===== config.mk =====
export PLATFORM = ihp-sg13g2
export DESIGN_NAME = branch_resolve_unit
export DESIGN_NICKNAME = d
export VERILOG_FILES = /design/src/rtl/branch_resolve_unit.sv
export SDC_FILE = /design/constraint.sdc
export NUM_CORES = 1
export LEC_CHECK = 0
export ABC_AREA = 1
export BUFFER_PORTS_ARGS = -buffer_cell sg13g2_buf_4
export CAP_MARGIN = 20
export CORE_MARGIN = 20
export CORE_UTILIZATION = 59
export CTS_BUF_LIST = sg13g2_buf_16
export DETAILED_ROUTE_END_ITERATION = 7
export PLACE_DENSITY_LB_ADDON = 0.1
export SYNTH_ARGS = -nofsm -noshare
export SYNTH_HDL_FRONTEND = slang
export SYNTH_SLANG_ARGS = --single-unit

===== constraint.sdc =====
create_clock -name clk -period 2.9 [get_ports clk]
set_input_delay 0.29 -clock clk [delete_from_list [all_inputs] [get_ports clk]]
set_output_delay 0.29 -clock clk [all_outputs]
set_load 0.05 [all_outputs]

===== src/rtl/branch_resolve_unit.sv =====
// Branch resolve unit: tracks in-flight fetch predictions in a FIFO, resolves them at execute,
// issues flush/redirect on mispredict and trains the predictor. Optional statistics: BRU_STATS_EN.
module branch_resolve_unit #(
  parameter int DATA_WIDTH = 32,
  parameter int DEPTH      = 4
) (
  input  logic                  clk,
  input  logic                  rst_n,
  input  logic                  PredValidF,
  input  logic [DATA_WIDTH-1:0] PredPCF,
  input  logic [DATA_WIDTH-1:0] PredTargetF,
  input  logic                  PredDirF,
  input  logic                  PredTakenF,
  input  logic                  BranchE,
  input  logic                  ZeroE,
  output logic                  flushBranch,
  output logic [DATA_WIDTH-1:0] PCRedirect,
  output logic                  PCRedirectSrc,
  output logic                  UpdateValid,
  output logic                  UpdateDir,
  output logic                  UpdateTaken,
  output logic                  QueueFull,
  output logic                  OrphanErr,
  output logic [15:0]           BranchCount,
  output logic [15:0]           MispredCount
);

  localparam int PW = (DEPTH > 1) ? $clog2(DEPTH) : 1;
  localparam int CW = PW + 1;
  localparam logic [CW-1:0] FULL_CNT = CW'(DEPTH);

  typedef enum logic {TRACK, FLUSH} state_t;

  state_t state, state_nx;

  logic [DATA_WIDTH-1:0] pc_q  [DEPTH];
  logic [DATA_WIDTH-1:0] tgt_q [DEPTH];
  logic [DEPTH-1:0]      dir_q;
  logic [DEPTH-1:0]      tkn_q;

  logic [PW-1:0] rptr, wptr;
  logic [CW-1:0] count;

  logic pop, push, mispred;
  logic [DATA_WIDTH-1:0] redirect_nx;

  assign pop       = BranchE && (count != '0);
  assign mispred   = pop && (tkn_q[rptr] != ZeroE);
  // A mispredict kills the whole queue, so a same-cycle push must not land.
  assign push      = PredValidF && (state == TRACK) && ((count != FULL_CNT) || pop) && !mispred;
  assign QueueFull = (count == FULL_CNT);
  assign redirect_nx = ZeroE ? tgt_q[rptr] : pc_q[rptr] + DATA_WIDTH'(4);

  always_comb begin
    state_nx = state;
    case (state)
      TRACK:   if (mispred) state_nx = FLUSH;
      FLUSH:   state_nx = TRACK;
      default: state_nx = TRACK;
    endcase
  end

  always_ff @(posedge clk or negedge rst_n) begin
    if (!rst_n) state <= TRACK;
    else        state <= state_nx;
  end

  // Entry storage carries no reset; pointers and count define validity.
  always_ff @(posedge clk) begin
    if (push) begin
      pc_q[wptr]  <= PredPCF;
      tgt_q[wptr] <= PredTargetF;
      dir_q[wptr] <= PredDirF;
      tkn_q[wptr] <= PredTakenF;
    end
  end

  always_ff @(posedge clk or negedge rst_n) begin
    if (!rst_n) begin
      rptr  <= '0;
      wptr  <= '0;
      count <= '0;
    end else if (mispred) begin
      rptr  <= '0;
      wptr  <= '0;
      count <= '0;
    end else begin
      if (push) wptr <= wptr + 1'b1;
      if (pop)  rptr <= rptr + 1'b1;
      case ({push, pop})
        2'b10:   count <= count + 1'b1;
        2'b01:   count <= count - 1'b1;
        default: count <= count;
      endcase
    end
  end

  always_ff @(posedge clk or negedge rst_n) begin
    if (!rst_n) begin
      flushBranch   <= 1'b0;
      PCRedirectSrc <= 1'b0;
      PCRedirect    <= '0;
      UpdateValid   <= 1'b0;
      UpdateDir     <= 1'b0;
      UpdateTaken   <= 1'b0;
      OrphanErr     <= 1'b0;
    end else begin
      flushBranch   <= mispred;
      PCRedirectSrc <= mispred;
      UpdateValid   <= pop;
      if (mispred) PCRedirect <= redirect_nx;
      if (pop) begin
        UpdateDir   <= dir_q[rptr];
        UpdateTaken <= ZeroE;
      end
      if (BranchE && (count == '0)) OrphanErr <= 1'b1;
    end
  end

`ifdef BRU_STATS_EN
  always_ff @(posedge clk or negedge rst_n) begin
    if (!rst_n) begin
      BranchCount  <= '0;
      MispredCount <= '0;
    end else begin
      if (pop && (BranchCount != '1))      BranchCount  <= BranchCount + 1'b1;
      if (mispred && (MispredCount != '1)) MispredCount <= MispredCount + 1'b1;
    end
  end
`else
  assign BranchCount  = '0;
  assign MispredCount = '0;
`endif

endmodule


# Yosys cells after proc, flatten, opt, wreduce, memory -nomap -nowiden
# Memories as Yosys holds them, arrays and structs flattened.
# Cells that the tools add are included.
[word_totals]
wordCells = 61
memories = 2
reg_bits = 53
mem_bits_rw = 256
[memory_table]
columns = ["memory", "words", "width", "read_ports", "rd_clocked_by_memory_dff", "write_ports", "line", "rtl"]
rows = [
  ["pc_q", 4, 32, 1, 0, 1, "36", "logic [DATA_WIDTH-1:0] pc_q [DEPTH];"],
  ["tgt_q", 4, 32, 1, 0, 1, "37", "logic [DATA_WIDTH-1:0] tgt_q [DEPTH];"],
]
[classes]
bitwise_logic = 1
mux = 19
n_eq_ne = 5
add_sub_neg = 5
n_lt_le_gt_ge = 3
reduce_logical = 14
[ops]
columns = ["cell", "count"]
rows = [
  ["32-bit by 3-bit adder with 32-bit output, second input constant", 1],
  ["32-bit two-way mux", 1],
  ["4-bit bitwise mux", 2],
  ["2-bit two-way mux", 4],
  ["1-bit logical AND", 7],
  ["2-bit by 3-bit < comparator with 1-bit output, second input constant", 2],
  ["1-bit two-way mux", 6],
  ["3-bit one-hot mux with 2 select lines", 1],
  ["3-bit nonzero test", 2],
  ["2-bit by 1-bit adder with 2-bit output, second input constant", 2],
  ["1-bit binary-select mux with 2-bit select", 2],
  ["2-bit nonzero test", 2],
  ["3-bit by 1-bit adder with 3-bit output, second input constant", 1],
  ["3-bit == test, second input constant", 1],
  ["3-bit zero test", 1],
  ["3-bit two-way mux", 1],
  ["3-bit != test, second input constant", 1],
  ["3-bit by 1-bit subtractor with 3-bit output, second input constant", 1],
  ["1-bit demux with 2-bit select", 1],
  ["2-bit by 1-bit == test with 1-bit output, second input constant", 1],
  ["2-bit == test, second input constant", 1],
  ["2-bit by 1-bit greater-or-equal comparator with 1-bit output, second input constant", 1],
  ["1-bit one-hot mux with 2 select lines", 1],
  ["1-bit zero test", 1],
  ["other kinds (3)", 3],
]

# Longest topological paths before layout
# Gate-level depths: netlist of the first run.
[depth]
ltp_word = 9
mapped_depth = 20
depth_no_buf = 19

# Worst setup path before layout of the first run
# OpenSTA, ideal clock, no wires.
[synth_timing]
path_kind = "reg2reg"
start = "reg rptr[0]"
end = "reg PCRedirect[31]"
path_stages_with_launch = 21
arrival_ns = 2.535
setup_ns = 0.122
period_less_slack_ns = 2.657
path_buffers = 2
slack_ns = 0.243
t_required_ns = 2.778
cell_sequence = "dfrbpq_1 > buf_16 > nand2_2 > nand3_1 > nand2_2 > nor2_2 > nand4_1 > nor3_2 > nand4_1 > nor3_2 > nand4_1 > nor3_2 > nand4_1 > nor3_2 > nand3_1 > buf_4 > nor3_2 > nand2_1 > nand2_1 > nand3_1 > a21oi_2"
[synth_via]
elab_chain_len = 4
elab_cells_between_ends = 8
classes_between = "add/sub (1); eq/ne (1); mux (3); reduce/logical (1); memory (2)"
[synth_rtl]
columns = ["element", "line", "rtl"]
rows = [
  ["start: declaration", "41", "logic [PW-1:0] rptr, wptr;"],
  ["start signal: assignment", "89", "if (pop) rptr <= rptr + 1'b1;"],
  ["parallel branches: the longest is 4 deep, another holds memory 4 x 32 bit", "n/a", ""],
  ["end signal: assignment", "111", "if (mispred) PCRedirect <= redirect_nx;"],
  ["end: declaration", "17", "output logic [DATA_WIDTH-1:0] PCRedirect,"],
]
# Parallel ways; which one is timed is not known. The select of a mux whose other input is x is not followed.
# A chain may end at the register's enable or synchronous reset.

# Final worst setup path of the first run
[layout_timing]
start = "reg rptr[1]"
end = "reg PCRedirect[31]"
# Same word-level chain as after synthesis.

==> results of run 1 <==
[how the worst max path moves through the flow]
stage / startpoint / endpoint / depth (start not counted)
after floorplan: rptr[0] / PCRedirect[31] / 20
final: rptr[1] / PCRedirect[31] / 21
after global routing: rptr[1] / PCRedirect[31] / 19
after CTS: rptr[0] / PCRedirect[31] / 20
after global placement: rptr[0] / PCRedirect[31] / 19
after detailed placement: rptr[0] / PCRedirect[31] / 17
[state kept, by name, summed over array words and instances (netlist names)]
name,flops
pc_q,128
tgt_q,128
PCRedirect,32
dir_q,4
tkn_q,4
count,3
rptr,2
wptr,2
OrphanErr,1
PCRedirectSrc,1
UpdateDir,1
UpdateTaken,1
UpdateValid,1
state,1
[final cells by class]
| cell class | instances | share of cell area |
|---|---|---|
| clock buffers | 49 | 0.06696 |
| tie cells | 296 | 0.06472 |
| clock inverters | 1 | 0.0003280 |
| inverters | 200 | 0.03334 |
| flip-flops and latches | 309 | 0.4561 |
| multi-input cells | 1058 | 0.2838 |
| repair buffers | 322 | 0.09479 |
[tightest hold or removal path, delay by kind of cell]
family / cells / cell delay, ps
buf+inv: 1 / 60
simple gates: 2 / 100
[cells by family (layout without fill, tap and decap cells)]
group / Yosys count / in the layout / share of synthesized area
AOI/OAI and AO/OA: 550 / 550 / 0.1884
and+or+nand+nor: 470 / 470 / 0.1365
buffers and inverters: 350 / 572 / 0.09110
DFF: 309 / 309 / 0.5601
muxes: 22 / 22 / 0.01477
xor gates and xnor gates: 16 / 16 / 0.008593
other: 2 / 296 / 0.0005370
[power groups by stage]
stage               sequential [mW]  combinational, mW  clock (mW)
finish                         9.21               5.15        3.71
global route                   9.35               5.72        3.86
CTS                            9.21               5.12        3.72
detailed placement             9.24               5.06           0
global placement               9.20               4.89           0
floorplan                      9.34               3.25           0
[synth_stat cells (8+ instances only)]
cell	count	area, sq um
a21oi_1	148	1343
a22oi_1	31	336.3
buf_1	133	965.3
buf_8	8	188.7
dfrbpq_1	309	15140
inv_1	198	1078
mux2_1	22	399.2
nand2_1	328	2380
nand2b_1	41	372.0
nand3_1	27	244.9
nor2_1	33	239.5
nor2b_1	8	72.58
o21ai_1	360	3266
xnor2_1	10	145.2
[what timing repair did]
item                                    CTS  global route
resized for setup                         0             8
hold buffers                              0             0
endpoints found under the setup margin    7             9
hold endpoints to repair                  0             0
pin swaps                                 3             5
setup buffers                             5             6
[per-layer routing]
metal	vias up	track usage	part of all wire
Metal5	-	0	0.00013
Metal4	2	0.004215	0.039
Metal3	301	0.1672	0.41
Metal2	5661	0.2917	0.55
Metal1	6573	-	-
[through the flow]
| step | instance area (sq um) | hold WS, ps | TNS, ps | std cells |
|---|---|---|---|---|
| finish | 33190 | 229.1 | 0 | 2235 |
| floorplan | 29160 | 229.2 | 0 | 2013 |
| global route | 33190 | 206.9 | 0 | 2235 |
| detailed placement | 30860 | 245.3 | -921.3 | 2174 |
| CTS | 33130 | 197.7 | 0 | 2229 |
| global placement | 30860 | 243.6 | 0 | 2174 |
==> impl_results.md, run 1 <==
- Status: finished clean
- WL Metal2: 30.37 mm
- Worst Reg2Reg Path Length in Cells: 21
- H-tree depth: 3
- Mean routed wirelength per cell: 24.88 um
- IO buf count: 109
- Final #Nets: 2306
- Rows: 55
- Routed wl Metal3: 23.06 mm
- Power Internal: 12.82 mW
- #FFs+latches synth: 309
- Reg2reg end: PCRedirect[31]
- Crit-path max FO: 7
- Hold Path End: OrphanErr
- Initial Utilization: 0.6087
- Primary FF master, synth: dfrbpq_1
- Via Count: ~13000
- Detailed Route Iter0 Violations: 707
- Nature of the critical path startpoint: register
- Netlist cell types: 34
- Grt ovf: 0
- Final min period: 2692 ps
- Switching Power: 5.245 mW
- Area of the die: roughly 65000 sq um
- CTS clock-pin slew for the worst setup and hold paths: around 30 ps
- Synth warn: 1
- Area of the multi-input gates: between 9000 and 10000 sq um
- Worst EP required: 3040 ps
- Worst path most repeated cell: nor3_2
- Syn avg cell area: around 16 sq um
- CP endpoint kind: register
- Post-DP HPWL: 43.60 mm
- CP delay by family, top: simple AND/OR/NAND/NOR gates
- Final WS setup: 208.4 ps
- Leakage: about 910 nW
- Max-slew violations: 0
- Max clock buf depth: 3
- Worst-Margin Slew: about 360 ps
- Clock latency on the worst-skew pair: 260 ps
- Hold path depth: 3
- Layout fillers: 2017
- CP peak stage delay: 190 ps
- RSZ-0062 raised after global routing: no
- Hold Path Origin: BranchE
- Flop pwr share: 0.510
- Crit-path cells: inv_4, buf_1, a21oi_1, and2_1, nor2b_2, nand4_1, buf_2, nor3_2, nand4_1, nor3_2, nand4_1, nor3_2, nand4_1, nor3_2, nand3_1, buf_1, nor3_2, nand2_1, nand2_1, nand3_1, a21oi_2
- TritonRoute pass-1 iters: 5
- Num CTS Buffers: 48
- Max-fanout violation count: 0
- Metal4 WL post-DR: approximately 2.2 mm
- N_taps: 0
- Pwr Density: 544.3 nW/um^2
- Initial antenna violation count: 0
- Combinational share of power: 0.285
- Fin crit share: 0.9282
- Max-cap violations: 0
- Gr usage total: 0.1123
- Worst Setup Slack post-DPL: -201.0 ps
- Seq/Total Area, Yosys: 0.5601
- Layout cell share with drive strength beyond 1: 0.08456
- TritonCTS clock tree: built
- Hold Path Class: input pin to register
- Gpl congestion: 0.5189
- Sw Ratio: 0.2903
- Max Fclk: 371.5 MHz
- Pwr Total: around 18 mW
- Via count of the first global-routing pass: 12398
- Clk pwr share: 0.205
- Most frequent cells in the layout: o21ai_1 (360), nand2_1 (328), dfrbpq_1 (308)
- Root Driver: buf_16
- Drt total wl: ~56 mm
- Commonest non-fill, non-tap cell in the layout: o21ai_1
- Crit-path slowest cell: dfrbpq_1
- Remaining routing DRC violations: 0
- Die H: 254.0 um
- IO Pins: 142
- CTS sink cnt: between 300 and 400
- Final Skew: 7.112 ps
- Endpoints failing hold: 0
- Core footprint: 44410 sq um
- Worst path bufs/invs: 4
- Die Width: 254.0 um
- ANT nets after route: 0
- Worst Path Arrival: 2830 ps
- Setup CP Type: register to register
- R2R Setup Slk: 210 ps
- Final core utilization: 0.7475
- Final Setup Violations: 0
- Peak VDD IR: 21200 uV
- R2r startpoint: rptr[1]
- Vias per cell: 5.609
- Largest net degree at the start of global routing: 9
- Slew HR: 0.8571
- Area growth from synthesis to layout: 22.80%
- Antenna Cells: 0
- Mapped cell area: 27030 sq um
- Cell count after synthesis: 1719
- Global-route wire length before repair: ~86 mm
- Register area: 15140 sq um
Note: power is estimated with default switching activity, not from simulation.
==> run 2: changes to the inputs <==
- CELL_PAD_IN_SITES_DETAIL_PLACEMENT: default -> 0
- CELL_PAD_IN_SITES_GLOBAL_PLACEMENT: default -> 1
- CORE_UTILIZATION: 59 -> 47
- SETUP_SLACK_MARGIN: default -> 0.02
==> run 2 against run 1 <==
  * Maximum frequency grew 1.2%
  * Non-clock buffer count is 1 higher
  * Flip-flop and latch count stayed put
  * Cell count is essentially flat
  * Utilization is 15 points lower
  * Worst setup slack gained 31 ps
  * First-iteration DRC count down 29%
  * Total power is 0.31% lower
  * Routed wire length decreased by 0.38%
==> impl_results.md, run 2 (synthesized netlist as in run 1, its figures left out) <==
- Status: finished clean (unchanged)
- CP endpoint kind: register (unchanged)
- Commonest non-fill, non-tap cell in the layout: o21ai_1 (unchanged)
- Area growth from synthesis to layout: 23.11% (was 22.80%)
- Fin crit share: 0.9174 (was 0.9282)
- Hold Path Class: input pin to register (unchanged)
- CTS clock-pin slew for the worst setup and hold paths: 30 ps (about the same)
- Final #Nets: 2307 (was 2306)
- Fin cells: 2236 (was 2235)
- Most frequent cells in the layout: o21ai_1 (360), nand2_1 (328), dfrbpq_1 (307) (was o21ai_1 (360), nand2_1 (328), dfrbpq_1 (308))
- Final Skew: 12.44 ps (was 7.112 ps)
- Gpl congestion: 0.4900 (was 0.5189)
- Biggest regs: pc_q (128), tgt_q (128), PCRedirect (32) (unchanged)
- Initial Utilization: 0.4815 (was 0.6087)
- Pwr Total: 18.01 mW (was 18.07 mW)
- Switching Power: 5.171 mW (was 5.245 mW)
- Global-route wire length before repair: 85.47 mm (was 85.99 mm)
- H-tree depth: 3 (unchanged)
- IO Pins: 142 (unchanged)
- Die H: 279.8 um (was 254.0 um)
- Max clock buf depth: 3 (unchanged)
- Core footprint: 56130 sq um (was 44410 sq um)
- TritonCTS clock tree: built (unchanged)
- Peak VDD IR: 14580 uV (was 21200 uV)
- TritonRoute pass-1 iters: 4 (was 5)
- Rows: 62 (was 55)
- Num CTS Buffers: 48 (unchanged)
- Flop pwr share: 0.511 (was 0.510)
- Post-Place Cells: 2170 (was 2174)
- Sw Ratio: 0.2871 (was 0.2903)
- Placed inst area: 30910 sq um (was 30860 sq um)
- Die Width: 279.8 um (was 254.0 um)
- Drt total wl: 55.39 mm (was 55.60 mm)
- Worst Reg2Reg Path Length in Cells: 19 (was 21)
- Area of the die: 78290 sq um (was 64530 sq um)
- Final Setup Violations: 0 (unchanged)
- Final min period: 2660 ps (was 2692 ps)
- Pwr Density: 541.3 nW/um^2 (was 544.3 nW/um^2)
- Root Driver: buf_16 (unchanged)
- IO buf count: 109 (unchanged)
- Power Internal: 12.84 mW (was 12.82 mW)
- Max-fanout violation count: 0 (unchanged)
- R2r startpoint: rptr[0] (was rptr[1])
- Final WS setup: 239.6 ps (was 208.4 ps)
- Largest net degree at the start of global routing: 9 (unchanged)
- CTS sink cnt: 309 (unchanged)
- Remaining routing DRC violations: 0 (unchanged)
- Metal4 WL post-DR: 1.312 mm (was 2.166 mm)
- ANT nets after route: 0 (unchanged)
- Mean routed wirelength per cell: 24.77 um (was 24.88 um)
- Endpoints failing hold: 0 (unchanged)
- Grt ovf: 0 (unchanged)
- Via count of the first global-routing pass: 12646 (was 12398)
- Clk pwr share: 0.207 (was 0.205)
- N_taps: 0 (unchanged)
- Max Fclk: 375.9 MHz (was 371.5 MHz)
- Worst Setup Slack post-DPL: -87.05 ps (was -201.0 ps)
- Setup TNS: 0 ps (unchanged)
- Layout fillers: 3055 (was 2017)
- Hold Path End: OrphanErr (unchanged)
- Antenna Cells: 0 (unchanged)
- Hold path depth: 3 (unchanged)
- Hold Path Origin: BranchE (unchanged)
- RSZ-0062 raised after global routing: no (unchanged)
- R2R Setup Slk: 240 ps (was 210 ps)
- Max-cap violations: 0 (unchanged)
- Crit-path max FO: 8 (was 7)
- Post-DP HPWL: 44.13 mm (was 43.60 mm)
- Vias per cell: 5.462 (was 5.609)
- Detailed Route Iter0 Violations: 500 (was 707)
- Layout cell share with drive strength beyond 1: 0.08989 (was 0.08456)
- Leakage: 1614 nW (was 910.3 nW)
- Post-route cell area: 33270 sq um (was 33190 sq um)
- Top Metal Used: Metal5 (unchanged)
- Routed wl Metal3: 24.54 mm (was 23.06 mm)
- Slew HR: 0.8541 (was 0.8571)
- Nature of the critical path startpoint: register (unchanged)
- Worst-Margin Slew: 365.8 ps (was 358.3 ps)
- WL Metal2: 29.50 mm (was 30.37 mm)
- Clock latency on the worst-skew pair: 270 ps (was 260 ps)
- Initial antenna violation count: 0 (unchanged)
- Setup CP Type: register to register (unchanged)
- Hold buffers post-CTS: 0 (unchanged)
- Worst Path Arrival: 2800 ps (was 2830 ps)
- Combinational share of power: 0.282 (was 0.285)
- Worst EP required: 3040 ps (about the same)
- Max-slew violations: 0 (unchanged)
- Gr usage total: 0.09237 (was 0.1123)
- Via Count: 12214 (was 12537)
- Reg2reg end: PCRedirect[26] (was PCRedirect[31])
run 2: what timing repair did:
action | CTS | global route
pin swaps | 1 | 6
setup buffers | 2 | 14
setup endpoints to repair | 6 | 20
gates resized for setup | 1 | 2
run 2: critical path, cell delays in order (launching register included):
cell	delay, ps
dfrbpq_2	250
inv_8	50
buf_1	120
nand2_1	60
and2_1	90
nor2b_2	70
nand4_1	180
nor3_2	120
nand4_1	160
nor3_2	120
nand4_1	180
nor3_2	180
nand4_1	180
nor3_2	160
nand3_1	110
buf_4	110
buf_1	80
xor2_1	100
o21ai_1	130
o21ai_1	70
run 2: worst max-delay path by stage:
stage,from,end,cells after the start,slack [ps]
after global routing,rptr[0],PCRedirect[29],20,30
final,rptr[0],PCRedirect[26],19,240
after CTS,rptr[0],PCRedirect[31],20,100
after global placement,rptr[0],PCRedirect[31],18,-7
after floorplan,rptr[0],PCRedirect[31],20,240
after detailed placement,rptr[0],PCRedirect[31],18,-90
run 2: power groups by stage:
stage	clock, mW	sequential, mW	combinational (mW)
2_1_floorplan	0	9.34	3.25
3_3_place_gp	0	9.24	4.98
3_5_place_dp	0	9.26	5.07
4_1_cts	3.77	9.23	5.10
5_1_grt	3.92	9.37	5.72
6_report	3.73	9.20	5.07
run 2: area by class of cell:
| class | instances | area [sq um] | share of cell area |
|---|---|---|---|
| Inverter | 200 | 1107 | 0.03326 |
| Sequential cell | 309 | 15140 | 0.4550 |
| Multi-Input combinational cell | 1058 | 9415 | 0.2829 |
| Clock buffer | 49 | 2223 | 0.06680 |
| Timing Repair Buffer | 323 | 3230 | 0.09706 |
| Tie cell | 296 | 2148 | 0.06456 |
| Clock inverter | 1 | 10.89 | 0.0003272 |
run 2: routing by layer:
| layer | vias to the layer above | GRT usage |
|---|---|---|
| Metal3 | 143 | 0.1500 |
| Metal4 | 2 | 0.002202 |
| Metal1 | 6571 | - |
| Metal5 | - | 0 |
| Metal2 | 5498 | 0.2248 |
run 2: through the flow:
stage                     hold slack [ps]  utilization
after floorplan                     229.2            -
after global placement              242.4       0.5507
after detailed placement            242.6       0.5507
after CTS                           208.1       0.5909
after global routing                181.8       0.5928
final                               226.4       0.5928
==> run 3: changes to the inputs <==
- CORE_UTILIZATION: 47 -> 51
- clock period: 2.9 -> 3.42 ns (I/O delays scaled with it)
==> run 3 against run 2 <==
  * First-iteration DRC count grew 14%
  * Critical endpoint is now PCRedirect[31]
  * Clock-buffer cell count is the same
  * Sequential power shrank 15%
  * Via count shrank 0.97%
  * Non-clock buffer count shrank 23
  * Total power shrank 15%
  * Design area shrank 0.65%
==> impl_results.md, run 3 (synthesized netlist as in run 1, its figures left out) <==
- Largest net degree at the start of global routing: 9 (unchanged)
- Core footprint: 52150 sq um (was 56130 sq um)
- H-tree depth: 3 (unchanged)
- Post-DP HPWL: 43.38 mm (was 44.13 mm)
- IO Pins: 142 (unchanged)
- Final Setup Violations: 0 (unchanged)
- CP endpoint kind: register (unchanged)
- Clock latency on the worst-skew pair: 260 ps (was 270 ps)
- Clk pwr share: 0.207 (about the same)
- Biggest regs: pc_q (128), tgt_q (128), PCRedirect (32) (unchanged)
- Final WS setup: 252.7 ps (was 239.6 ps)
- Hold WS: 249.0 ps (was 226.4 ps)
- Worst Reg2Reg Path Length in Cells: 21 (was 19)
- Endpoints failing hold: 0 (unchanged)
- Layout cell share with drive strength beyond 1: 0.08631 (was 0.08989)
- CTS clock-pin slew for the worst setup and hold paths: 30 ps (about the same)
- Metal4 WL post-DR: 1.357 mm (was 1.312 mm)
- RSZ-0062 raised after global routing: no (unchanged)
- Status: finished clean (unchanged)
- Slew HR: 0.7786 (was 0.8541)
- Hold buffers post-CTS: 0 (unchanged)
- Routed wl Metal3: 23.98 mm (was 24.54 mm)
- Max-fanout violation count: 0 (unchanged)
- Combinational share of power: 0.280 (was 0.282)
- Layout fillers: 2729 (was 3055)
- Initial antenna violation count: 0 (unchanged)
- Flop pwr share: 0.512 (was 0.511)
- Max clock buf depth: 3 (unchanged)
- Mean routed wirelength per cell: 24.54 um (was 24.77 um)
- Reg2reg end: PCRedirect[31] (was PCRedirect[26])
- Antenna Cells: 0 (unchanged)
- Post-Place Cells: 2157 (was 2170)
- ANT nets after route: 0 (unchanged)
- Root Driver: buf_16 (unchanged)
- Setup TNS: 0 ps (unchanged)
- IO buf count: 109 (unchanged)
- Pwr Density: 460.5 nW/um^2 (was 541.3 nW/um^2)
- Drt total wl: 54.30 mm (was 55.39 mm)
- Worst Path Arrival: 3310 ps (was 2800 ps)
- Area of the die: 73020 sq um (was 78290 sq um)
- Power Internal: 10.86 mW (was 12.84 mW)
- Crit-path max FO: 8 (unchanged)
- Area growth from synthesis to layout: 22.30% (was 23.11%)
- Worst Setup Slack post-DPL: 0.3368 ps (was -87.05 ps)
- Num CTS Buffers: 48 (unchanged)
- Vias per cell: 5.465 (was 5.462)
- Rows: 60 (was 62)
- Detailed Route Iter0 Violations: 568 (was 500)
- Final core utilization: 0.6339 (was 0.5928)
- Initial Utilization: 0.5183 (was 0.4815)
- Grt ovf: 0 (unchanged)
- Max-cap violations: 0 (unchanged)
- Final min period: 3167 ps (was 2660 ps)
- Via count of the first global-routing pass: 12503 (was 12646)
- Placed inst area: 30770 sq um (was 30910 sq um)
- Die Width: 270.2 um (was 279.8 um)
- Pwr Total: 15.22 mW (was 18.01 mW)
- Fin crit share: 0.9261 (was 0.9174)
- Gpl congestion: 0.5092 (was 0.4900)
- Commonest non-fill, non-tap cell in the layout: o21ai_1 (unchanged)
- Worst EP required: 3560 ps (was 3040 ps)
- Hold Path Class: register to register (was input pin to register)
- Nature of the critical path startpoint: register (unchanged)
- Max-slew violations: 0 (unchanged)
- Global-route wire length before repair: 83.96 mm (was 85.47 mm)
- Post-route cell area: 33060 sq um (was 33270 sq um)
- Most frequent cells in the layout: o21ai_1 (360), nand2_1 (328), dfrbpq_1 (309) (was o21ai_1 (360), nand2_1 (328), dfrbpq_1 (307))
- Peak VDD IR: 15990 uV (was 14580 uV)
- Via Count: 12095 (was 12214)
- Critical path endpoint: PCRedirect[31] (was PCRedirect[26])
- R2R Setup Slk: 250 ps (was 240 ps)
- Gr usage total: 0.09697 (was 0.09237)
- Remaining routing DRC violations: 0 (unchanged)
- Switching Power: 4.366 mW (was 5.171 mW)
- Final Skew: 5.949 ps (was 12.44 ps)
- CP Launch Point: rptr[0] (unchanged)
- WL Metal2: 28.96 mm (was 29.50 mm)
- Leakage: 1383 nW (was 1614 nW)
- Post-CTS sizing: 0 (was 1)
- Die H: 270.2 um (was 279.8 um)
- Setup CP Type: register to register (unchanged)
- Worst-Margin Slew: 555.2 ps (was 365.8 ps)
- TritonCTS clock tree: built (unchanged)
- Max Fclk: 315.7 MHz (was 375.9 MHz)
- Final #Nets: 2284 (was 2307)
- N_taps: 0 (unchanged)
- CTS sink cnt: 309 (unchanged)
- TritonRoute pass-1 iters: 4 (unchanged)
- Sw Ratio: 0.2868 (was 0.2871)
- R2r startpoint: rptr[0] (unchanged)
- Fin cells: 2213 (was 2236)
run 3: what timing repair did:
item | CTS | global route
gates cloned | 0 | 0
pin swaps | 1 | 3
endpoints found under the setup margin | 1 | 7
endpoints found under the hold margin | 0 | 0
setup buffers | 2 | 4
run 3: layout make-up:
cell class	count	area [sq um]	area share
Sequential cell	309	15140	0.4579
Multi-Input combinational cell	1058	9415	0.2848
Timing Repair Buffer	300	3016	0.09122
Clock buffer	49	2223	0.06724
Tie cell	296	2148	0.06499
Inverter	200	1107	0.03348
Clock inverter	1	10.89	0.0003293
run 3: per-layer routing:
metal	up-vias	GRT usage	share of wire
Metal2	5426	0.2397	0.53
Metal3	143	0.1561	0.44
Metal4	0	0.0009496	0.025
Metal5	-	0	0
Metal1	6526	-	-
run 3: how the worst min path moves through the flow:
stage	from	to	slack, ps	cells after the start
floorplan	state	state	230	1
global placement	state	state	240	1
detailed placement	state	state	240	1
CTS	BranchE	OrphanErr	240	3
global route	BranchE	OrphanErr	250	3
finish	state	state	250	1
run 3: critical path, cell delays in order, from the launching register on:
cell	delay, ps
dfrbpq_1	310
buf_2	190
buf_1	170
buf_1	180
o21ai_1	90
a21oi_1	80
a21oi_1	70
nor3_2	190
nand4_1	150
buf_2	120
nor3_2	130
nand4_1	200
nor3_2	170
nand4_1	200
nor3_2	160
nand3_1	120
buf_4	110
nor3_2	110
nand2_1	80
nand2_1	40
nand3_1	90
a21oi_2	70
run 3: power groups by stage:
stage | sequential [mW] | combinational, mW | clock, mW
6_report | 7.80 | 4.27 | 3.16
5_1_grt | 7.93 | 4.80 | 3.31
4_1_cts | 7.82 | 4.29 | 3.18
3_5_place_dp | 7.85 | 4.27 | 0
3_3_place_gp | 7.81 | 4.18 | 0
2_1_floorplan | 7.92 | 2.75 | 0
